===== config.mk =====
export PLATFORM = asap7
export DESIGN_NAME = axi_lite_master_flat
export DESIGN_NICKNAME = d
export VERILOG_FILES = /design/src/rtl/axi_lite_master_pkg.sv /design/src/rtl/axi_lite_master_if.sv /design/src/rtl/axi_lite_master.sv /design/src/flat_wrapper.sv
export SDC_FILE = /design/constraint.sdc
export NUM_CORES = 1
export LEC_CHECK = 0
export BUFFER_PORTS_ARGS = -buffer_cell BUFx2_ASAP7_75t_R
export CAP_MARGIN = 5
export CORE_ASPECT_RATIO = 2
export CORE_MARGIN = 1
export CORE_UTILIZATION = 45
export CORNER = TC
export DETAILED_ROUTE_END_ITERATION = 7
export GPL_TIMING_DRIVEN = 0
export PLACE_DENSITY_LB_ADDON = 0.1
export SKIP_LAST_GASP = 1
export SYNTH_ARGS = -nofsm -noshare
export SYNTH_HDL_FRONTEND = slang
export SYNTH_SLANG_ARGS = --single-unit

===== constraint.sdc =====
# times in ps, capacitances in fF
create_clock -name clk -period 336 [get_ports clk]
set_input_delay 33.6 -clock clk [delete_from_list [all_inputs] [get_ports clk]]
set_output_delay 33.6 -clock clk [all_outputs]
set_load 1 [all_outputs]

===== src/rtl/axi_lite_master_pkg.sv =====
// Shared types for the AXI4-Lite master: response codes and FSM state encoding.
package axi_lite_master_pkg;

  typedef enum logic [1:0] {
    AXIL_OKAY   = 2'b00,
    AXIL_EXOKAY = 2'b01,
    AXIL_SLVERR = 2'b10,
    AXIL_DECERR = 2'b11
  } axil_resp_t;

  typedef enum logic [2:0] {
    ST_IDLE    = 3'd0,
    ST_WR_REQ  = 3'd1,
    ST_WR_RESP = 3'd2,
    ST_RD_REQ  = 3'd3,
    ST_RD_DATA = 3'd4,
    ST_RSP     = 3'd5
  } axil_mst_state_t;

endpackage


===== src/rtl/axi_lite_master_if.sv =====
// AXI4-Lite bus bundle (five channels, no clock) with master and slave views.
interface axi_lite_master_if #(
  parameter int ADDR_W = 12,
  parameter int DATA_W = 32
) ();

  logic [ADDR_W-1:0]   awaddr;
  logic                awvalid;
  logic                awready;
  logic [DATA_W-1:0]   wdata;
  logic [DATA_W/8-1:0] wstrb;
  logic                wvalid;
  logic                wready;
  logic [1:0]          bresp;
  logic                bvalid;
  logic                bready;
  logic [ADDR_W-1:0]   araddr;
  logic                arvalid;
  logic                arready;
  logic [DATA_W-1:0]   rdata;
  logic [1:0]          rresp;
  logic                rvalid;
  logic                rready;

  modport master (
    output awaddr, awvalid, wdata, wstrb, wvalid, bready, araddr, arvalid, rready,
    input  awready, wready, bresp, bvalid, arready, rdata, rresp, rvalid
  );

  modport slave (
    input  awaddr, awvalid, wdata, wstrb, wvalid, bready, araddr, arvalid, rready,
    output awready, wready, bresp, bvalid, arready, rdata, rresp, rvalid
  );

endinterface


===== src/rtl/axi_lite_master.sv =====
// Single-outstanding AXI4-Lite master: one command in, one AXI transaction, one response out.
// Optional per-transaction timeout is enabled by defining AXIL_MST_TIMEOUT_EN.
//
// Handshake rule for every channel (cmd, rsp, AW, W, B, AR, R): a transfer happens on the rising
// edge where valid and ready are both high; once valid is raised its payload stays stable and
// valid stays high until that transfer (the timeout abort is the only deliberate exception).
module axi_lite_master
  import axi_lite_master_pkg::*;
#(
  parameter int AXI_ADDR_WIDTH = 12,
  parameter int AXI_DATA_WIDTH = 32,
  parameter int TIMEOUT_CYCLES = 256
) (
  input  logic                        clk,
  input  logic                        rst_n,
  input  logic                        cmd_valid,
  output logic                        cmd_ready,
  input  logic                        cmd_write,
  input  logic [AXI_ADDR_WIDTH-1:0]   cmd_addr,
  input  logic [AXI_DATA_WIDTH-1:0]   cmd_wdata,
  input  logic [AXI_DATA_WIDTH/8-1:0] cmd_wstrb,
  output logic                        rsp_valid,
  input  logic                        rsp_ready,
  output logic                        rsp_write,
  output logic [AXI_DATA_WIDTH-1:0]   rsp_rdata,
  output logic [1:0]                  rsp_resp,
  output logic                        rsp_timeout,
  output logic                        busy,
  output axil_mst_state_t             dbg_state,
  axi_lite_master_if.master           m_axi
);

  if (TIMEOUT_CYCLES < 2) begin : g_bad_cfg
    $error("axi_lite_master: TIMEOUT_CYCLES must be >= 2");
  end

  axil_mst_state_t             state_q;
  logic [AXI_ADDR_WIDTH-1:0]   addr_q;
  logic [AXI_DATA_WIDTH-1:0]   wdata_q;
  logic [AXI_DATA_WIDTH/8-1:0] wstrb_q;
  logic                        write_q;
  logic                        awvalid_q, wvalid_q, bready_q, arvalid_q, rready_q;
  logic                        aw_done, w_done;

  // A channel counts as done once its valid has dropped or is being accepted this cycle.
  assign aw_done = !awvalid_q || m_axi.awready;
  assign w_done  = !wvalid_q  || m_axi.wready;

  assign m_axi.awaddr  = addr_q;
  assign m_axi.araddr  = addr_q;
  assign m_axi.wdata   = wdata_q;
  assign m_axi.wstrb   = wstrb_q;
  assign m_axi.awvalid = awvalid_q;
  assign m_axi.wvalid  = wvalid_q;
  assign m_axi.bready  = bready_q;
  assign m_axi.arvalid = arvalid_q;
  assign m_axi.rready  = rready_q;
  assign dbg_state     = state_q;

`ifdef AXIL_MST_TIMEOUT_EN
  localparam int CNT_W = $clog2(TIMEOUT_CYCLES);
  localparam logic [CNT_W-1:0] TMO_LAST = CNT_W'(TIMEOUT_CYCLES - 1);

  logic [CNT_W-1:0] tmo_cnt_q;
  logic             rsp_timeout_q;
  logic             txn_active, txn_done, tmo_fire;

  assign txn_active = (state_q == ST_WR_REQ) || (state_q == ST_WR_RESP) ||
                      (state_q == ST_RD_REQ) || (state_q == ST_RD_DATA);
  // A slave response arriving on the last counted cycle still wins over the abort.
  assign txn_done   = ((state_q == ST_WR_RESP) && m_axi.bvalid) ||
                      ((state_q == ST_RD_DATA) && m_axi.rvalid);
  assign tmo_fire   = txn_active && !txn_done && (tmo_cnt_q == TMO_LAST);
  assign rsp_timeout = rsp_timeout_q;

  // Wait counter: restarts on command accept, runs while a transaction is on the bus.
  always_ff @(posedge clk or negedge rst_n) begin
    if (!rst_n) begin
      tmo_cnt_q <= '0;
    end else if ((state_q == ST_IDLE) && cmd_valid) begin
      tmo_cnt_q <= '0;
    end else if (txn_active) begin
      tmo_cnt_q <= tmo_cnt_q + CNT_W'(1);
    end
  end
`else
  assign rsp_timeout = 1'b0;
`endif

  // Transaction FSM with registered AXI, command and response outputs.
  always_ff @(posedge clk or negedge rst_n) begin
    if (!rst_n) begin
      state_q   <= ST_IDLE;
      cmd_ready <= 1'b1;
      busy      <= 1'b0;
      addr_q    <= '0;
      wdata_q   <= '0;
      wstrb_q   <= '0;
      write_q   <= 1'b0;
      awvalid_q <= 1'b0;
      wvalid_q  <= 1'b0;
      bready_q  <= 1'b0;
      arvalid_q <= 1'b0;
      rready_q  <= 1'b0;
      rsp_valid <= 1'b0;
      rsp_write <= 1'b0;
      rsp_rdata <= '0;
      rsp_resp  <= '0;
`ifdef AXIL_MST_TIMEOUT_EN
      rsp_timeout_q <= 1'b0;
`endif
    end else begin
      case (state_q)
        ST_IDLE: begin
          if (cmd_valid) begin
            cmd_ready <= 1'b0;
            busy      <= 1'b1;
            addr_q    <= cmd_addr;
            wdata_q   <= cmd_wdata;
            wstrb_q   <= cmd_wstrb;
            write_q   <= cmd_write;
            if (cmd_write) begin
              awvalid_q <= 1'b1;
              wvalid_q  <= 1'b1;
              state_q   <= ST_WR_REQ;
            end else begin
              arvalid_q <= 1'b1;
              state_q   <= ST_RD_REQ;
            end
          end
        end
        ST_WR_REQ: begin
          if (m_axi.awready) awvalid_q <= 1'b0;
          if (m_axi.wready)  wvalid_q  <= 1'b0;
          if (aw_done && w_done) begin
            bready_q <= 1'b1;
            state_q  <= ST_WR_RESP;
          end
        end
        ST_WR_RESP: begin
          if (m_axi.bvalid) begin
            bready_q  <= 1'b0;
            rsp_valid <= 1'b1;
            rsp_write <= 1'b1;
            rsp_rdata <= '0;
            rsp_resp  <= m_axi.bresp;
            state_q   <= ST_RSP;
          end
        end
        ST_RD_REQ: begin
          if (m_axi.arready) begin
            arvalid_q <= 1'b0;
            rready_q  <= 1'b1;
            state_q   <= ST_RD_DATA;
          end
        end
        ST_RD_DATA: begin
          if (m_axi.rvalid) begin
            rready_q  <= 1'b0;
            rsp_valid <= 1'b1;
            rsp_write <= 1'b0;
            rsp_rdata <= m_axi.rdata;
            rsp_resp  <= m_axi.rresp;
            state_q   <= ST_RSP;
          end
        end
        ST_RSP: begin
          if (rsp_ready) begin
            rsp_valid <= 1'b0;
            busy      <= 1'b0;
            cmd_ready <= 1'b1;
            state_q   <= ST_IDLE;
          end
        end
        default: state_q <= ST_IDLE;
      endcase
`ifdef AXIL_MST_TIMEOUT_EN
      if ((state_q == ST_IDLE) && cmd_valid) rsp_timeout_q <= 1'b0;
      // Abort: release every AXI valid/ready so a hung slave cannot keep the bus locked.
      if (tmo_fire) begin
        awvalid_q     <= 1'b0;
        wvalid_q      <= 1'b0;
        bready_q      <= 1'b0;
        arvalid_q     <= 1'b0;
        rready_q      <= 1'b0;
        rsp_valid     <= 1'b1;
        rsp_write     <= write_q;
        rsp_rdata     <= '0;
        rsp_resp      <= AXIL_SLVERR;
        rsp_timeout_q <= 1'b1;
        state_q       <= ST_RSP;
      end
`endif
    end
  end

endmodule


===== src/flat_wrapper.sv =====
// flat-port wrapper written by rule: the top's interface ports become plain ports
module axi_lite_master_flat import axi_lite_master_pkg::*;
#(
  parameter int AXI_ADDR_WIDTH = 12,
  parameter int AXI_DATA_WIDTH = 32,
  parameter int TIMEOUT_CYCLES = 256
)
  (clk, rst_n, cmd_valid, cmd_ready, cmd_write, cmd_addr, cmd_wdata, cmd_wstrb, rsp_valid, rsp_ready, rsp_write, rsp_rdata, rsp_resp, rsp_timeout, busy, dbg_state, m_axi_awaddr, m_axi_awvalid, m_axi_wdata, m_axi_wstrb, m_axi_wvalid, m_axi_bready, m_axi_araddr, m_axi_arvalid, m_axi_rready, m_axi_awready, m_axi_wready, m_axi_bresp, m_axi_bvalid, m_axi_arready, m_axi_rdata, m_axi_rresp, m_axi_rvalid);
  axi_lite_master_if #(.ADDR_W((12)), .DATA_W((32))) m_axi_i ();
  input  logic clk;
  input  logic rst_n;
  input  logic cmd_valid;
  output logic cmd_ready;
  input  logic cmd_write;
  input  logic [AXI_ADDR_WIDTH-1:0] cmd_addr;
  input  logic [AXI_DATA_WIDTH-1:0] cmd_wdata;
  input  logic [AXI_DATA_WIDTH/8-1:0] cmd_wstrb;
  output logic rsp_valid;
  input  logic rsp_ready;
  output logic rsp_write;
  output logic [AXI_DATA_WIDTH-1:0] rsp_rdata;
  output logic [1:0] rsp_resp;
  output logic rsp_timeout;
  output logic busy;
  output axil_mst_state_t dbg_state;
  output wire logic [$bits(m_axi_i.awaddr)-1:0] m_axi_awaddr;
  output wire logic [$bits(m_axi_i.awvalid)-1:0] m_axi_awvalid;
  output wire logic [$bits(m_axi_i.wdata)-1:0] m_axi_wdata;
  output wire logic [$bits(m_axi_i.wstrb)-1:0] m_axi_wstrb;
  output wire logic [$bits(m_axi_i.wvalid)-1:0] m_axi_wvalid;
  output wire logic [$bits(m_axi_i.bready)-1:0] m_axi_bready;
  output wire logic [$bits(m_axi_i.araddr)-1:0] m_axi_araddr;
  output wire logic [$bits(m_axi_i.arvalid)-1:0] m_axi_arvalid;
  output wire logic [$bits(m_axi_i.rready)-1:0] m_axi_rready;
  input wire logic [$bits(m_axi_i.awready)-1:0] m_axi_awready;
  input wire logic [$bits(m_axi_i.wready)-1:0] m_axi_wready;
  input wire logic [$bits(m_axi_i.bresp)-1:0] m_axi_bresp;
  input wire logic [$bits(m_axi_i.bvalid)-1:0] m_axi_bvalid;
  input wire logic [$bits(m_axi_i.arready)-1:0] m_axi_arready;
  input wire logic [$bits(m_axi_i.rdata)-1:0] m_axi_rdata;
  input wire logic [$bits(m_axi_i.rresp)-1:0] m_axi_rresp;
  input wire logic [$bits(m_axi_i.rvalid)-1:0] m_axi_rvalid;
  assign m_axi_awaddr = m_axi_i.awaddr;
  assign m_axi_awvalid = m_axi_i.awvalid;
  assign m_axi_wdata = m_axi_i.wdata;
  assign m_axi_wstrb = m_axi_i.wstrb;
  assign m_axi_wvalid = m_axi_i.wvalid;
  assign m_axi_bready = m_axi_i.bready;
  assign m_axi_araddr = m_axi_i.araddr;
  assign m_axi_arvalid = m_axi_i.arvalid;
  assign m_axi_rready = m_axi_i.rready;
  assign m_axi_i.awready = m_axi_awready;
  assign m_axi_i.wready = m_axi_wready;
  assign m_axi_i.bresp = m_axi_bresp;
  assign m_axi_i.bvalid = m_axi_bvalid;
  assign m_axi_i.arready = m_axi_arready;
  assign m_axi_i.rdata = m_axi_rdata;
  assign m_axi_i.rresp = m_axi_rresp;
  assign m_axi_i.rvalid = m_axi_rvalid;
  axi_lite_master #(.AXI_ADDR_WIDTH(AXI_ADDR_WIDTH), .AXI_DATA_WIDTH(AXI_DATA_WIDTH), .TIMEOUT_CYCLES(TIMEOUT_CYCLES)) u_core (.clk(clk), .rst_n(rst_n), .cmd_valid(cmd_valid), .cmd_ready(cmd_ready), .cmd_write(cmd_write), .cmd_addr(cmd_addr), .cmd_wdata(cmd_wdata), .cmd_wstrb(cmd_wstrb), .rsp_valid(rsp_valid), .rsp_ready(rsp_ready), .rsp_write(rsp_write), .rsp_rdata(rsp_rdata), .rsp_resp(rsp_resp), .rsp_timeout(rsp_timeout), .busy(busy), .dbg_state(dbg_state), .m_axi(m_axi_i));
endmodule

===== asap7_excerpts/config.mk =====
# Some lines of asap7/config.mk
# A value set with ?= is a default, which the design's own settings replace.
export DONT_USE_CELLS          = *x1p*_ASAP7* *xp*_ASAP7*
export DONT_USE_CELLS          += SDF* ICG*
export MIN_ROUTING_LAYER       ?= M2
export MIN_CLK_ROUTING_LAYER   ?= M4
export MAX_ROUTING_LAYER       ?= M7

===== asap7_excerpts/tech.lef =====
# Some lines of asap7/lef/asap7_tech_1x_201209.lef
LAYER M1
  TYPE ROUTING ;
  DIRECTION VERTICAL ;
  PITCH 0.036 ;
  WIDTH 0.018 ;
END M1
LAYER M2
  TYPE ROUTING ;
  DIRECTION HORIZONTAL ;
  WIDTH 0.018 ;
  PITCH 0.045 0.036 ;
END M2
LAYER M3
  TYPE ROUTING ;
  DIRECTION VERTICAL ;
  PITCH 0.036 ;
  WIDTH 0.018 ;
END M3
LAYER M4
  TYPE ROUTING ;
  DIRECTION HORIZONTAL ;
  PITCH 0.048 ;
  WIDTH 0.024 ;
END M4
LAYER M5
  TYPE ROUTING ;
  DIRECTION VERTICAL ;
  PITCH 0.048 ;
  WIDTH 0.024 ;
END M5
LAYER M6
  TYPE ROUTING ;
  DIRECTION HORIZONTAL ;
  PITCH 0.064 ;
  WIDTH 0.032 ;
END M6
LAYER M7
  TYPE ROUTING ;
  DIRECTION VERTICAL ;
  PITCH 0.064 ;
  WIDTH 0.032 ;
  TYPE ROUTING ;
  DIRECTION VERTICAL ;
END M7
# Some lines of asap7/lef/asap7sc7p5t_28_R_1x_220121a.lef
SITE asap7sc7p5t
  CLASS CORE ;
  SIZE 0.054 BY 0.270 ;
END asap7sc7p5t

===== asap7_excerpts/setRC.tcl =====
# Some lines of asap7/setRC.tcl
# kohm/um and fF/um, for estimates until the routed wires are extracted.
set_layer_rc -layer M2 -resistance 4.62311E-02 -capacitance 1.84542E-01
set_layer_rc -layer M3 -resistance 3.63251E-02 -capacitance 1.53955E-01
set_layer_rc -layer M4 -resistance 2.03083E-02 -capacitance 1.89434E-01
set_layer_rc -layer M5 -resistance 1.93005E-02 -capacitance 1.71593E-01
set_layer_rc -layer M6 -resistance 1.18619E-02 -capacitance 1.76146E-01
set_layer_rc -layer M7 -resistance 1.25311E-02 -capacitance 1.47030E-01
set_wire_rc -signal -resistance 3.23151E-02 -capacitance 1.73323E-01
set_wire_rc -clock -resistance 5.13971E-02 -capacitance 1.44549E-01

===== asap7_excerpts/cells.lib =====
/* Parts of the Liberty data used for synthesis and timing (excerpt, values as in the source). It
   holds, for a selection of cell families, the type with the most total area after synthesis (run
   1). It also covers part of the worst setup path after layout (run 1). Delay tables are given for
   some arcs of that path, cut to the rows and columns near its slews and loads. Where several
   tables fit an arc's edges, the slowest sets its delay; tables that set no delay on this path are
   left out. The other tables are samples, cut to their first index points. Units and nominal
   conditions, the same in each file, are given once. Other cells, attributes and tables are
   omitted. */
/* asap7/lib/NLDM/asap7sc7p5t_AO_RVT_TT_nldm_211120.lib.gz */
library (asap7sc7p5t_AO_RVT_TT_nldm_211120) {
  delay_model : table_lookup;
  capacitive_load_unit (1,ff);
  leakage_power_unit : "1pW";
  time_unit : "1ps";
  voltage_unit : "1V";
  nom_temperature : 25;
  nom_voltage : 0.7;
  operating_conditions (PVT_0P7V_25C) {
    process : 1;
    temperature : 25;
    voltage : 0.7;
  }
  lu_table_template (delay_template_7x7_x1) {
    variable_1 : input_net_transition;
    variable_2 : total_output_net_capacitance;
  }
  power_lut_template (power_template_7x7_x1) {
    variable_1 : input_transition_time;
    variable_2 : total_output_net_capacitance;
  }
  cell (AO21x1_ASAP7_75t_R) {
    area : 0.08748;
    leakage_power () {
      value : 121.333;
    }
    pin (Y) {
      direction : output;
      function : "(A1 * A2) + (B)";
      max_capacitance : 46.08;
      internal_power () {
        related_pin : "B";
        when : "(!A1 * !A2)";
        rise_power (power_template_7x7_x1) {
          index_1 ("5, 10, 20");
          index_2 ("0.72, 1.44, 2.88");
          values ( \
            "0.101072, 0.105126, 0.108445", \
            "0.096912, 0.100737, 0.104178", \
            "0.092836, 0.0960597, 0.100402" \
          );
        }
      }
    }
    pin (A1) {
      direction : input;
      capacitance : 0.556025;
      rise_capacitance : 0.556025;
      fall_capacitance : 0.547479;
    }
    pin (A2) {
      direction : input;
      capacitance : 0.57002;
      rise_capacitance : 0.57002;
      fall_capacitance : 0.56961;
    }
    pin (B) {
      direction : input;
      capacitance : 0.570737;
      rise_capacitance : 0.56451;
      fall_capacitance : 0.570737;
    }
  }
  cell (AO22x1_ASAP7_75t_R) {
    area : 0.13122;
    pin (Y) {
      direction : output;
      function : "(A1 * A2) + (B1 * B2)";
      max_capacitance : 46.08;
      timing () {
        related_pin : "A2";
        timing_sense : positive_unate;
        timing_type : combinational;
        when : "(A1 * !B1 * B2)";
        cell_rise (delay_template_7x7_x1) {
          index_1 ("20, 40, 80");
          index_2 ("0.72, 1.44");
          values ( \
            "26.2418, 29.8596", \
            "31.8018, 35.4712", \
            "39.4461, 43.2104" \
          );
        }
      }
    }
    pin (A1) {
      direction : input;
      capacitance : 0.373286;
      rise_capacitance : 0.373286;
      fall_capacitance : 0.372736;
    }
    pin (A2) {
      direction : input;
      capacitance : 0.408576;
      rise_capacitance : 0.404259;
      fall_capacitance : 0.408576;
    }
    pin (B1) {
      direction : input;
      capacitance : 0.396932;
      rise_capacitance : 0.396932;
      fall_capacitance : 0.391589;
    }
    pin (B2) {
      direction : input;
      capacitance : 0.423442;
      rise_capacitance : 0.423442;
      fall_capacitance : 0.423239;
    }
  }
}
/* asap7/lib/NLDM/asap7sc7p5t_INVBUF_RVT_TT_nldm_220122.lib.gz */
library (asap7sc7p5t_INVBUF_RVT_TT_nldm_211120) {
  lu_table_template (delay_template_7x7_x1) {
    variable_1 : input_net_transition;
    variable_2 : total_output_net_capacitance;
  }
  cell (BUFx2_ASAP7_75t_R) {
    area : 0.0729;
    pin (Y) {
      direction : output;
      function : "A";
      max_capacitance : 92.16;
      timing () {
        related_pin : "A";
        timing_sense : positive_unate;
        timing_type : combinational;
        cell_rise (delay_template_7x7_x1) {
          index_1 ("20, 40, 80");
          index_2 ("1.44, 2.88, 5.76, 11.52");
          values ( \
            "22.2077, 25.515, 31.5351, 43.0399", \
            "27.6291, 31.04, 37.1229, 48.6769", \
            "34.9755, 38.488, 44.615, 56.2311" \
          );
        }
      }
    }
    pin (A) {
      direction : input;
      capacitance : 0.534279;
      rise_capacitance : 0.534279;
      fall_capacitance : 0.53423;
    }
  }
  cell (BUFx3_ASAP7_75t_R) {
    area : 0.08748;
    pin (Y) {
      direction : output;
      function : "A";
      max_capacitance : 92.16;
      timing () {
        related_pin : "A";
        timing_sense : positive_unate;
        timing_type : combinational;
        cell_rise (delay_template_7x7_x1) {
          index_1 ("5, 10, 20, 40");
          index_2 ("2.88, 5.76, 11.52");
          values ( \
            "17.743, 21.9643, 29.8402", \
            "19.5031, 23.7218, 31.6066", \
            "22.7706, 26.961, 34.7612", \
            "28.069, 32.3295, 40.228" \
          );
        }
        cell_fall (delay_template_7x7_x1) {
          index_1 ("40, 80");
          index_2 ("2.88, 5.76, 11.52");
          values ( \
            "30.5576, 34.4179, 41.1153", \
            "39.3076, 43.3931, 50.3196" \
          );
        }
      }
    }
    pin (A) {
      direction : input;
      capacitance : 0.62959;
      rise_capacitance : 0.62959;
      fall_capacitance : 0.629566;
    }
  }
  cell (INVx1_ASAP7_75t_R) {
    area : 0.04374;
    leakage_power () {
      value : 51.1588;
    }
    pin (Y) {
      direction : output;
      function : "!A";
      max_capacitance : 46.08;
    }
    pin (A) {
      direction : input;
      capacitance : 0.619928;
      rise_capacitance : 0.619928;
      fall_capacitance : 0.619647;
    }
  }
}
/* asap7/lib/NLDM/asap7sc7p5t_OA_RVT_TT_nldm_211120.lib.gz */
library (asap7sc7p5t_OA_RVT_TT_nldm_211120) {
  lu_table_template (delay_template_7x7_x1) {
    variable_1 : input_net_transition;
    variable_2 : total_output_net_capacitance;
  }
  cell (OAI21x1_ASAP7_75t_R) {
    area : 0.11664;
    pin (Y) {
      direction : output;
      function : "(!A1 * !A2) + (!B)";
      max_capacitance : 46.08;
      timing () {
        related_pin : "A2";
        timing_sense : negative_unate;
        timing_type : combinational;
        cell_rise (delay_template_7x7_x1) {
          index_1 ("10, 20");
          index_2 ("0.72, 1.44");
          values ( \
            "11.6909, 14.5349", \
            "14.1583, 17.2087" \
          );
        }
      }
    }
    pin (A1) {
      direction : input;
      capacitance : 1.1124;
      rise_capacitance : 1.1124;
      fall_capacitance : 1.09705;
    }
    pin (A2) {
      direction : input;
      capacitance : 0.952497;
      rise_capacitance : 0.952497;
      fall_capacitance : 0.952422;
    }
    pin (B) {
      direction : input;
      capacitance : 1.25069;
      rise_capacitance : 1.24855;
      fall_capacitance : 1.25069;
    }
  }
}
/* asap7/lib/NLDM/asap7sc7p5t_SEQ_RVT_TT_nldm_220123.lib */
library (asap7sc7p5t_SEQ_RVT_TT_nldm_220123) {
  lu_table_template (delay_template_7x7) {
    variable_1 : input_net_transition;
    variable_2 : total_output_net_capacitance;
  }
  power_lut_template (passive_power_template_7x1) {
    variable_1 : input_transition_time;
  }
  cell (DFFASRHQNx1_ASAP7_75t_R) {
    area : 0.37908;
    leakage_power () {
      value : 288.555;
    }
    pin (QN) {
      direction : output;
      function : "IQN";
      max_capacitance : 46.08;
      timing () {
        related_pin : "CLK";
        timing_sense : non_unate;
        timing_type : rising_edge;
        cell_fall (delay_template_7x7) {
          index_1 ("20, 40");
          index_2 ("1.44, 2.88, 5.76");
          values ( \
            "63.2169, 72.3062, 85.7377", \
            "68.8819, 77.9739, 91.4094" \
          );
        }
      }
    }
    pin (CLK) {
      direction : input;
      capacitance : 0.462899;
      rise_capacitance : 0.462899;
      fall_capacitance : 0.461096;
      internal_power () {
        when : "(!D * !RESETN * !SETN * !QN)";
        rise_power (passive_power_template_7x1) {
          index_1 ("5, 10");
          values ( \
            "0.267014, 0.264108" \
          );
        }
      }
    }
    pin (D) {
      direction : input;
      capacitance : 0.561679;
      rise_capacitance : 0.561679;
      fall_capacitance : 0.558755;
    }
    pin (RESETN) {
      direction : input;
      capacitance : 0.73979;
      rise_capacitance : 0.73979;
      fall_capacitance : 0.737324;
    }
    pin (SETN) {
      direction : input;
      capacitance : 1.07945;
      rise_capacitance : 1.07724;
      fall_capacitance : 1.07945;
    }
    ff (IQN,IQNN) {
      clear : "!SETN";
      clocked_on : "CLK";
      next_state : "!D";
      preset : "!RESETN";
    }
  }
}
/* asap7/lib/NLDM/asap7sc7p5t_SIMPLE_RVT_TT_nldm_211120.lib.gz */
library (asap7sc7p5t_SIMPLE_RVT_TT_nldm_211120) {
  lu_table_template (delay_template_7x7_x1) {
    variable_1 : input_net_transition;
    variable_2 : total_output_net_capacitance;
  }
  cell (AND3x1_ASAP7_75t_R) {
    area : 0.08748;
    pin (Y) {
      direction : output;
      function : "(A * B * C)";
      max_capacitance : 46.08;
      timing () {
        related_pin : "A";
        timing_sense : positive_unate;
        timing_type : combinational;
        cell_fall (delay_template_7x7_x1) {
          index_1 ("10, 20, 40");
          index_2 ("0.72, 1.44");
          values ( \
            "15.6351, 18.288", \
            "18.9512, 21.6271", \
            "23.537, 26.3348" \
          );
        }
      }
    }
    pin (A) {
      direction : input;
      capacitance : 0.589755;
      rise_capacitance : 0.589102;
      fall_capacitance : 0.589755;
    }
    pin (B) {
      direction : input;
      capacitance : 0.553015;
      rise_capacitance : 0.553015;
      fall_capacitance : 0.541101;
    }
    pin (C) {
      direction : input;
      capacitance : 0.55229;
      rise_capacitance : 0.55229;
      fall_capacitance : 0.539277;
    }
  }
  cell (NOR2x1_ASAP7_75t_R) {
    area : 0.08748;
    leakage_power () {
      value : 82.0628;
    }
    pin (Y) {
      direction : output;
      function : "(!A * !B)";
      max_capacitance : 46.08;
    }
    pin (A) {
      direction : input;
      capacitance : 1.00136;
      rise_capacitance : 0.963743;
      fall_capacitance : 1.00136;
    }
    pin (B) {
      direction : input;
      capacitance : 1.01718;
      rise_capacitance : 1.01718;
      fall_capacitance : 1.01471;
    }
  }
}

== Use of the excerpt's cells after synthesis (run 1) ==
{| class="wikitable"
|+ Instances and area
! cell !! number !! total area (um2)
|-
| DFFASRHQNx1 || 94 || 35.634
|-
| AO21x1 || 61 || 5.336
|-
| NOR2x1 || 50 || 4.374
|-
| AO22x1 || 32 || 4.199
|-
| INVx1 || 95 || 4.155
|-
| BUFx2 || 27 || 1.968
|-
| AND3x1 || 8 || 0.700
|-
| OAI21x1 || 5 || 0.583
|-
| BUFx3 || 5 || 0.437
|-
| types not in the excerpt (17) || 38 || 3.718
|-
| total || 415 || 61.105
|}

== Worst setup path after layout (run 1), arc by arc ==
With extracted wires. A load is pins plus wire; the timer also models wire resistance, so a delay can differ from the table's value at that load.

* Kind: reg2reg
* Launch clock arrival: 63.7 ps

{| class="wikitable"
|+ Arcs
! cell !! pins !! transitions !! wire delay to the input (ps) !! slew at the input (ps) !! output load (fF) !! arc delay (ps)
|-
| DFFASRHQNx1 || CLK to QN || rise to fall || 0.0 || 26.9 || 4.43 || 81.3
|-
| BUFx3 || A to Y || fall to fall || 0.3 || 50.5 || 7.79 || 38.7
|-
| AND3x1 || A to Y || fall to fall || 0.7 || 24.3 || 1.09 || 21.3
|-
| OAI21x1 || A2 to Y || fall to rise || 0.1 || 11.0 || 1.29 || 14.2
|-
| BUFx3 || A to Y || rise to rise || 0.1 || 19.2 || 7.80 || 29.0
|-
| BUFx2 || A to Y || rise to rise || 1.6 || 28.5 || 5.55 || 33.2
|-
| AO22x1 || A2 to Y || rise to rise || 0.4 || 29.2 || 0.81 || 29.2
|}

* Arrival time: 313.7 ps
* Required time: 382.3 ps
* Setup slack: 68.6 ps

==> results of run 1 <==
sequential cells by signal (all words and copies together), names as in the netlist, 2 cells and up:
name                 count
u_core.dbg_state         3
u_core.m_axi.araddr     12
u_core.m_axi.wdata      32
u_core.m_axi.wstrb       4
u_core.rsp_rdata        32
u_core.rsp_resp          2
cells by family after synthesis:
| family | Yosys count |
|---|---|
| buf+inv | 132 |
| flops | 94 |
| other cells | 2 |
| simple gates | 76 |
| compound gates | 111 |
layout by cell type (no fill, tap or decap), types with 3 or more instances in the layout:
cell type    instances
BUFx3                6
BUFx4                9
AO21x1              61
AO22x1              32
AND2x2               3
OAI21x1              5
INVx5                3
NOR2x1              50
AND3x1               8
AOI21x1              5
OA21x2               4
BUFx2              378
DFFASRHQNx1         94
INVx1               95
NAND2x1              6
TIEHIx1             94
OR3x1                4
through the flow:
step                      total power [W]  hold slack [ps]  setup WS (ps)  util [%]
after global routing              0.00174           0.0352           60.2      72.8
after detailed placement          0.00146             38.6           72.9      63.1
final                             0.00167             2.77           68.6      72.8
after CTS                         0.00167           0.0529           69.8      71.4
after floorplan                   0.00116             6.93           93.1         -
after global placement            0.00144             56.8           72.6      62.6
worst reg2reg max path, delay by kind of cell (launching register included):
kind	cells	stage delay (ps)
DFF	1	81
and+or+nand+nor	1	22
buffers and inverters	3	103
AOI/OAI and AO/OA	2	44
worst max path at each step:
| stage | from | to | slack (ps) | depth (start not counted) |
|---|---|---|---|---|
| after floorplan | u_core.dbg_state[0]$_DFFE_PN0P_ | u_core.dbg_state[2]$_DFFE_PN0P_ | 93 | 5 |
| after global placement | rst_n | u_core.cmd_ready$_DFFE_PN1P_ | 73 | 1 |
| after detailed placement | u_core.dbg_state[2]$_DFFE_PN0P_ | u_core.rsp_rdata[23]$_DFFE_PN0P_ | 73 | 6 |
| after CTS | u_core.dbg_state[2]$_DFFE_PN0P_ | u_core.rsp_rdata[8]$_DFFE_PN0P_ | 70 | 6 |
| after global routing | u_core.dbg_state[2]$_DFFE_PN0P_ | u_core.rsp_rdata[12]$_DFFE_PN0P_ | 60 | 6 |
| final | u_core.dbg_state[2]$_DFFE_PN0P_ | u_core.rsp_rdata[8]$_DFFE_PN0P_ | 69 | 6 |
where the power goes:
group | switching (W) | internal, W
clock network | 0.000117 | 0.0000639
logic | 0.000394 | 0.000448
registers | 0.0000964 | 0.000549
layer usage:
metal	vias to the layer above	share of wire, %	wire length, µm	global-route usage, %
M7	-	0	0	0
M6	0	0	0	0
M5	0	6.3	100	4.42
M4	105	12	193	4.20
M3	410	52	831	21.9
M2	2834	30	475	19.5
M1	2098	-	-	-
area by class of cell:
| class | instances | area (µm²) | share of cell area, % |
|---|---|---|---|
| flip-flops and latches | 94 | 35.6 | 36.8 |
| repair buffers | 352 | 26.3 | 27.2 |
| multi-input cells | 187 | 18.3 | 19.0 |
| inverters | 98 | 4.37 | 4.52 |
| tie cells | 95 | 4.16 | 4.29 |
| well taps | 120 | 3.50 | 3.62 |
| plain buffers | 34 | 2.67 | 2.76 |
| clock buffers | 11 | 1.06 | 1.10 |
| clock inverters | 5 | 0.729 | 0.753 |
timing repair:
action                    CTS  global route
gates resized for setup     0             0
hold endpoints to repair   99            24
hold buffers              127            24
==> qor.yml, run 1 <==
fp-row-count: 60
dieArea_um2: 189
synthAdderAreaFrac_pct: 0
drc: 0
synth_comb_area_leader: "compound AO/OA/AOI/OAI gates"
grt_pass1_vias: 5514
crit_fanout: 10
drtIter0Drc: 94
max_stage_delay_ps: 81
slowest_stage: "DFFASRHQNx1"
start_util_pct: 46.0
fin_nets: 965
ys_seq_area_share_pct: 58.3
ios: 201
postCtsSetupBuffers: 0
cts_htree_levels: 3
area_delta_synth_final_pct: 58.3
hold_start: "cmd_wdata[1]"
fmax_ghz: 3.74
cp_top_family: "buffers and inverters"
grt_pass1_wl_um: 2490
root_buffer: "BUFx4"
cts_tree: "built"
place_congestion: 0.562
slew_violations: 0
crit_type: "reg -> reg"
port_buffers: 199
reg2reg_slack_ps: 69
syn_area_per_cell_um2: 0.147
rr_endpoint: "u_core.rsp_rdata[8]$_DFFE_PN0P_"
finalCriticalPeriod_ps: 267
synth_cell_types: 26
hold-path-cell-count: 3
ant_nets: 0
dieHeight_um: 18.5
via_count: 5447
grt_max_degree: 45
ir_drop_mv: 4.73
synth-compound-area-share_pct: 19.0
outcome: "completed"
crit_arrival_ps: 314
min_path_type: "in -> reg"
final.setup_skew_ps: 4.15
async_flop_share_pct: 100
grt_usage_pct: 10.2
crit_path_end_kind: "register"
crit_buf_inv: 3
slew_headroom_pct: 77.9
synth_top_area_share_pct: 58.3
synth_simple_gate_area_share_pct: 11.0
globalRouteOverflowTotal: 0
place_area_um2: 84.0
crit_chain: "BUFx3 > AND3x1 > OAI21x1 > BUFx3 > BUFx2 > AO22x1"
drt_wl_total_um: 1600
synth_area_um2: 61.1
r2r-start: "u_core.dbg_state[2]$_DFFE_PN0P_"
clock-sinks: 94
place_inst: 829
clockBufferDepth: 2
clkTransAtPathRegs_ps: 30
fin_crit_sh_pct: 79.6
synthMostInstantiatedCell: "INVx1"
yosys_most_used_dff: "DFFASRHQNx1"
stdcell_count: 996
dp_hpwl_um: 1170
die_x_um: 10.2
reg2reg_depth: 6
crit_path_start_kind: "register"
p_leak_nw: 63.7
setup_violations: 0
antenna_cells: 0
synth.area.top_cells: "DFFASRHQNx1 58%, AO21x1 8.7%, NOR2x1 7.2%, AO22x1 6.9%, INVx1 6.8%"
core_area_um2: 133
hold_viol: 0
tightest_slew_ps: 70.6
rsz0062_at_grt: "no"
wire_per_inst_um: 1.61
cts-buffers-inserted: 9
hold_end: "u_core.m_axi.wdata[1]$_DFFE_PN0P_"
drive_gt1_share_pct: 47.5
synth_commonest_cells: "95 x INVx1, 94 x DFFASRHQNx1, 61 x AO21x1"
crit_top_cell: "BUFx3"
yosys_register_bits: 94
finalSetupTns_ps: 0
worstPathRequired_ps: 382
synth_cells: 415
drv_cap: 0
clk-insertion-delay-late_ps: 64
synth_xor_area_share_pct: 0
fillerInstances: 679
first_pass_iters: 4
power_density_mw_per_mm2: 17200
yosys.area.top_type: "DFFASRHQNx1"
routed_via_density: 5.47
final_area_um2: 96.8
yosysWarningCount: 1
Power figures use the tool's default switching activity.
==> inputs of run 2 (changes only) <==
--- a/config.mk
+++ b/config.mk
@@ -5,6 +5,7 @@
 export SDC_FILE = /design/constraint.sdc
 export NUM_CORES = 1
 export LEC_CHECK = 0
+export ABC_AREA = 1
 export BUFFER_PORTS_ARGS = -buffer_cell BUFx2_ASAP7_75t_R
 export CAP_MARGIN = 5
 export CORE_ASPECT_RATIO = 2
==> constraint.sdc (replaced) <==
# times in ps, capacitances in fF
create_clock -name clk -period 277 [get_ports clk]
set_input_delay 27.7 -clock clk [delete_from_list [all_inputs] [get_ports clk]]
set_output_delay 27.7 -clock clk [all_outputs]
set_load 1 [all_outputs]
==> qor.yml, run 2 <==
outcome: "completed"
cts-buffers-inserted: 9
slew_headroom_pct: 79.6
drt_wl_total_um: 1680
internal_power_w: 0.00131
dp_hpwl_um: 1290
power_density_mw_per_mm2: 21100
area_delta_synth_final_pct: 48.3
synth_top_area_share_pct: 53.9
synth-compound-area-share_pct: 15.8
synthAdderAreaFrac_pct: 0
synth_xor_area_share_pct: 0
grt_max_degree: 47
synth_cell_types: 25
drtIter0Drc: 67
root_buffer: "BUFx4"
first_pass_iters: 4
crit_path_start_kind: "register"
clk-insertion-delay-late_ps: 64
fmax_ghz: 3.70
min_path_type: "in -> async"
fp-row-count: 63
stdcell_count: 1004
layout_commonest_cell: "BUFx2"
clkTransAtPathRegs_ps: 26
grtUsagem3_pct: 23.2
ios: 201
via_count: 5622
mostFrequentLayoutCells: "318 x BUFx2, 99 x INVx1, 94 x DFFASRHQNx1, 94 x TIEHIx1, 83 x AND3x1"
fin_crit_sh_pct: 97.6
routed_via_density: 5.60
synth.area.top_cells: "DFFASRHQNx1 54%, AND3x1 11%, AO21x1 7.5%, INVx1 6.6%, AO21x2 4.6%"
syn_area_per_cell_um2: 0.139
hold_viol: 0
die_x_um: 10.6
yosys.area.top_type: "DFFASRHQNx1"
core_area_um2: 145
pwr-share-comb_pct: 54.3
crit_type: "reg -> reg"
total_power_w: 0.00207
synth_comb_area_leader: "simple AND/OR/NAND/NOR gates"
grt_pass1_wl_um: 2640
antenna_cells: 0
yosys_register_bits: 94
holdWs_ps: 2.74
globalRouteOverflowTotal: 0
clockBufferDepth: 2
fin_nets: 970
power.share.clock_pct: 11.4
grt_usage_pct: 10.2
grt-busiest-layer: "M3"
place_inst: 895
switchingPower_w: 0.000759
final.setup_skew_ps: 3.65
drive_gt1_share_pct: 45.7
port_buffers: 198
grt_pass1_vias: 5725
drc: 0
crit_fanout: 10
synth_commonest_cells: "100 x INVx1, 94 x DFFASRHQNx1, 83 x AND3x1"
seqPwrFrac_pct: 34.3
drv_cap: 0
grt_use_m2_pct: 17.9
slew_violations: 0
synthMostInstantiatedCell: "INVx1"
dieArea_um2: 202
cts_htree_levels: 3
fillerInstances: 820
ir_drop_mv: 8.18
wire_per_inst_um: 1.67
crit_path_end_kind: "register"
worstPathRequired_ps: 325
ys_seq_area_share_pct: 53.9
yosys_most_used_dff: "DFFASRHQNx1"
switching_share_pct: 36.7
synth_simple_gate_area_share_pct: 18.3
ant_nets: 0
grtUsagem4_pct: 3.66
setup_violations: 0
dieHeight_um: 19.1
place_congestion: 0.572
synth_area_um2: 66.1
start_util_pct: 45.5
p_leak_nw: 70.5
clock-sinks: 94
synth_cells: 476
cts_tree: "built"
finalCriticalPeriod_ps: 270
tightest_slew_ps: 65.4
async_flop_share_pct: 100
crit_arrival_ps: 318
rsz0062_at_grt: "yes"
yosysWarningCount: 1
run 2: cell types whose count changed after synthesis, sizes merged, moves of 5 or more:
cell,change
AND3,+75
AO21,+26
AO22,-32
BUF,+6
INV,+6
NAND2,+14
NOR2,-37
OAI21,+5
run 2: area by class of cell:
class	count	area (µm²)	area share [%]
buffer	39	3.24	3.30
clock buffer	13	1.68	1.71
inverter	104	4.64	4.73
multi-input combinational	236	22.6	23.0
sequential	94	35.6	36.4
tap	126	3.67	3.75
tie	95	4.16	4.24
timing repair buffer	297	22.4	22.9
run 2: logic make-up after synthesis:
logic type / Yosys count
other: 2
AOI/OAI and AO/OA: 108
and+or+nand+nor: 128
buffers and inverters: 144
DFF: 94
run 2: through the flow:
| step | setup slack [ps] | cell area [µm²] | util, % | setup TNS [ps] |
|---|---|---|---|---|
| global route | -1.25 | 98.0 | 67.5 | -2.06 |
| CTS | 3.69 | 97.7 | 67.3 | 0 |
| finish | 6.78 | 98.0 | 67.5 | 0 |
| global placement | -28.8 | 88.3 | 60.8 | -1228 |
| detailed placement | -32.2 | 89.1 | 61.4 | -1400 |
| floorplan | 0.409 | 70.2 | - | 0 |
run 2: routing by layer:
layer | share of wire (%) | routed length (µm)
M7 | 0 | 0
M6 | 0 | 0
M5 | 6.7 | 113
M4 | 9.6 | 162
M3 | 54 | 907
M2 | 30 | 497
run 2: worst max-delay path: stages (launching register included):
cell,delay (ps)
DFFASRHQNx1,83
NAND2x2,34
NOR2x2,25
NOR2x1,22
INVx2,15
NAND2x2,23
BUFx6f,27
AO21x2,21
run 2: power groups by stage:
stage | sequential, W | clock [W] | combinational, W
after floorplan | 0.000712 | 0 | 0.000723
after global placement | 0.000720 | 0 | 0.00106
after detailed placement | 0.000723 | 0 | 0.00107
after CTS | 0.000709 | 0.000238 | 0.00112
after global routing | 0.000717 | 0.000248 | 0.00118
final | 0.000708 | 0.000235 | 0.00112
run 2: what timing repair did:
item,in CTS,in global routing
gates cloned,0,0
endpoints found under the hold margin,133,1
resized for setup,2,2
pin swaps,3,2
setup buffers,7,1
endpoints found under the setup margin,89,30
hold buffers,88,1
run 2: final timing paths:
path / end / depth (start not counted) / slack (ps) / start
hold / removal: u_core.m_axi.wdata[24]$_DFFE_PN0P_ / 4 / 3 / rst_n
max in group asynchronous: u_core.rsp_rdata[24]$_DFFE_PN0P_ / 5 / 199 / rst_n
setup / recovery: u_core.rsp_rdata[19]$_DFFE_PN0P_ / 7 / 7 / u_core.dbg_state[1]$_DFFE_PN0P_
setup reg to reg: u_core.rsp_rdata[19]$_DFFE_PN0P_ / 7 / 7 / u_core.dbg_state[1]$_DFFE_PN0P_
min in group clk: u_core.m_axi.arvalid$_DFFE_PN0P_ / 3 / 3 / m_axi_arready
hold reg to reg: u_core.busy$_DFFE_PN0P_ / 1 / 56 / u_core.busy$_DFFE_PN0P_
==> inputs of run 3 (changes only) <==
==> constraint.sdc (replaced) <==
# times in ps, capacitances in fF
create_clock -name clk -period 295 [get_ports clk]
set_input_delay 29.5 -clock clk [delete_from_list [all_inputs] [get_ports clk]]
set_output_delay 29.5 -clock clk [all_outputs]
set_load 1 [all_outputs]
==> qor.yml, run 3 (synthesis results as in run 2) <==
drtIter0Drc: 94
hold_viol: 0
place_congestion: 0.584
grt_max_degree: 47
area_delta_synth_final_pct: 48.9
rr_endpoint: "u_core.m_axi.wdata[2]$_DFFE_PN0P_"
crit_fanout: 10
hold_start: "m_axi_arready"
wire_per_inst_um: 1.64
hold-path-cell-count: 3
first_pass_iters: 4
clkTransAtPathRegs_ps: 27
setup_violations: 0
ir_drop_mv: 7.36
core_area_um2: 145
clk-insertion-delay-late_ps: 66
worstSetupStartpoint: "u_core.dbg_state[0]$_DFFE_PN0P_"
total_power_w: 0.00195
final.setup_skew_ps: 4.96
dieHeight_um: 19.1
dieArea_um2: 202
tightest_slew_ps: 111
rsz0062_at_grt: "no"
slew_headroom_pct: 65.3
r2r-start: "u_core.dbg_state[0]$_DFFE_PN0P_"
holdWs_ps: 3.93
crit_path_end_kind: "register"
finalCriticalPeriod_ps: 284
crit_path_start_kind: "register"
reg2reg_slack_ps: 11
grt_usage_pct: 10.2
top_layer: "M5"
crit_arrival_ps: 332
stdcell_count: 1012
ant_nets: 0
drive_gt1_share_pct: 46.2
hold_end: "u_core.m_axi.arvalid$_DFFE_PN0P_"
root_buffer: "BUFx4"
wl_m3_um: 888
globalRouteOverflowTotal: 0
clock-sinks: 94
start_util_pct: 45.5
crit_type: "reg -> reg"
layout_commonest_cell: "BUFx2"
power_density_mw_per_mm2: 19800
cts_htree_levels: 3
slew_violations: 0
clockBufferDepth: 2
via_count: 5692
drt_wl_total_um: 1660
fin_nets: 975
port_buffers: 198
ios: 201
outcome: "completed"
cts_tree: "built"
routed_via_density: 5.62
antenna_cells: 0
p_leak_nw: 70.9
cts-buffers-inserted: 9
dr_wl_m4_um: 171
drc: 0
m2_length_um: 502
min_path_type: "in -> reg"
drv_cap: 0
die_x_um: 10.6
place_inst: 895
grt_pass1_vias: 5707
worstPathRequired_ps: 343
fmax_ghz: 3.52
dp_hpwl_um: 1290
fin_crit_sh_pct: 96.2
grt_pass1_wl_um: 2640
fp-row-count: 63
reg2reg_depth: 8
mostFrequentLayoutCells: "322 x BUFx2, 100 x INVx1, 94 x DFFASRHQNx1, 94 x TIEHIx1, 82 x AND3x1"
[run 3: layout make-up]
class                      count  area (µm²)
tap                          126        3.67
multi-input combinational    236        22.6
inverter                     104        4.62
clock buffer                  14        1.59
buffer                        40        3.25
fill                         795        46.7
tie                           95        4.16
sequential                    94        35.6
timing repair buffer         301        22.7
clock inverter                 2       0.175
[run 3: per-stage QoR]
step	instance area [µm²]	setup WS (ps)	util, %	setup TNS (ps)
finish	98.4	11.2	67.8	0
global placement	88.3	-14.0	60.8	-508
floorplan	70.1	13.9	-	0
detailed placement	89.0	-15.0	61.3	-560
global route	98.4	1.06	67.8	0
CTS	97.5	0.137	67.1	0
[run 3: power breakdown]
group,switching [W],internal (W)
sequential,0.0000614,0.000601
clock,0.000122,0.0000987
combinational,0.000537,0.000527
total,0.000720,0.00123
[run 3: per-layer routing]
metal / up-vias / GRT usage, %
M7: - / 0
M6: 0 / 0
M5: 0 / 4.09
M4: 116 / 4.19
M3: 403 / 22.6
M2: 2970 / 18.7
M1: 2203 / -
[run 3: critical path, cell delays in order, from the launching register on]
cell and delay (ps):
DFFASRHQNx1 64, BUFx6f 27, NAND2x2 25, NOR2x2 24
AND2x2 28, INVx2 13, BUFx3 28, BUFx3 30
AO21x1 24
[run 3: how the worst max path moves through the flow]
stage / cells after the start / slack, ps / to
2_1_floorplan: 6 / 14 / u_core.busy$_DFFE_PN0P_
3_3_place_gp: 7 / -14 / u_core.rsp_rdata[20]$_DFFE_PN0P_
3_5_place_dp: 7 / -15 / u_core.rsp_rdata[20]$_DFFE_PN0P_
4_1_cts: 8 / 0.1 / u_core.m_axi.wdata[5]$_DFFE_PN0P_
5_1_grt: 8 / 1 / u_core.m_axi.wdata[2]$_DFFE_PN0P_
6_report: 8 / 11 / u_core.m_axi.wdata[2]$_DFFE_PN0P_
[run 3: what timing repair did]
| item | in CTS | in global routing |
|---|---|---|
| hold endpoints to repair | 109 | 10 |
| setup buffers | 3 | 8 |
| pin swaps | 1 | 2 |
| gates resized for setup | 1 | 2 |
| hold buffers | 87 | 3 |
| endpoints found under the setup margin | 45 | 42 |
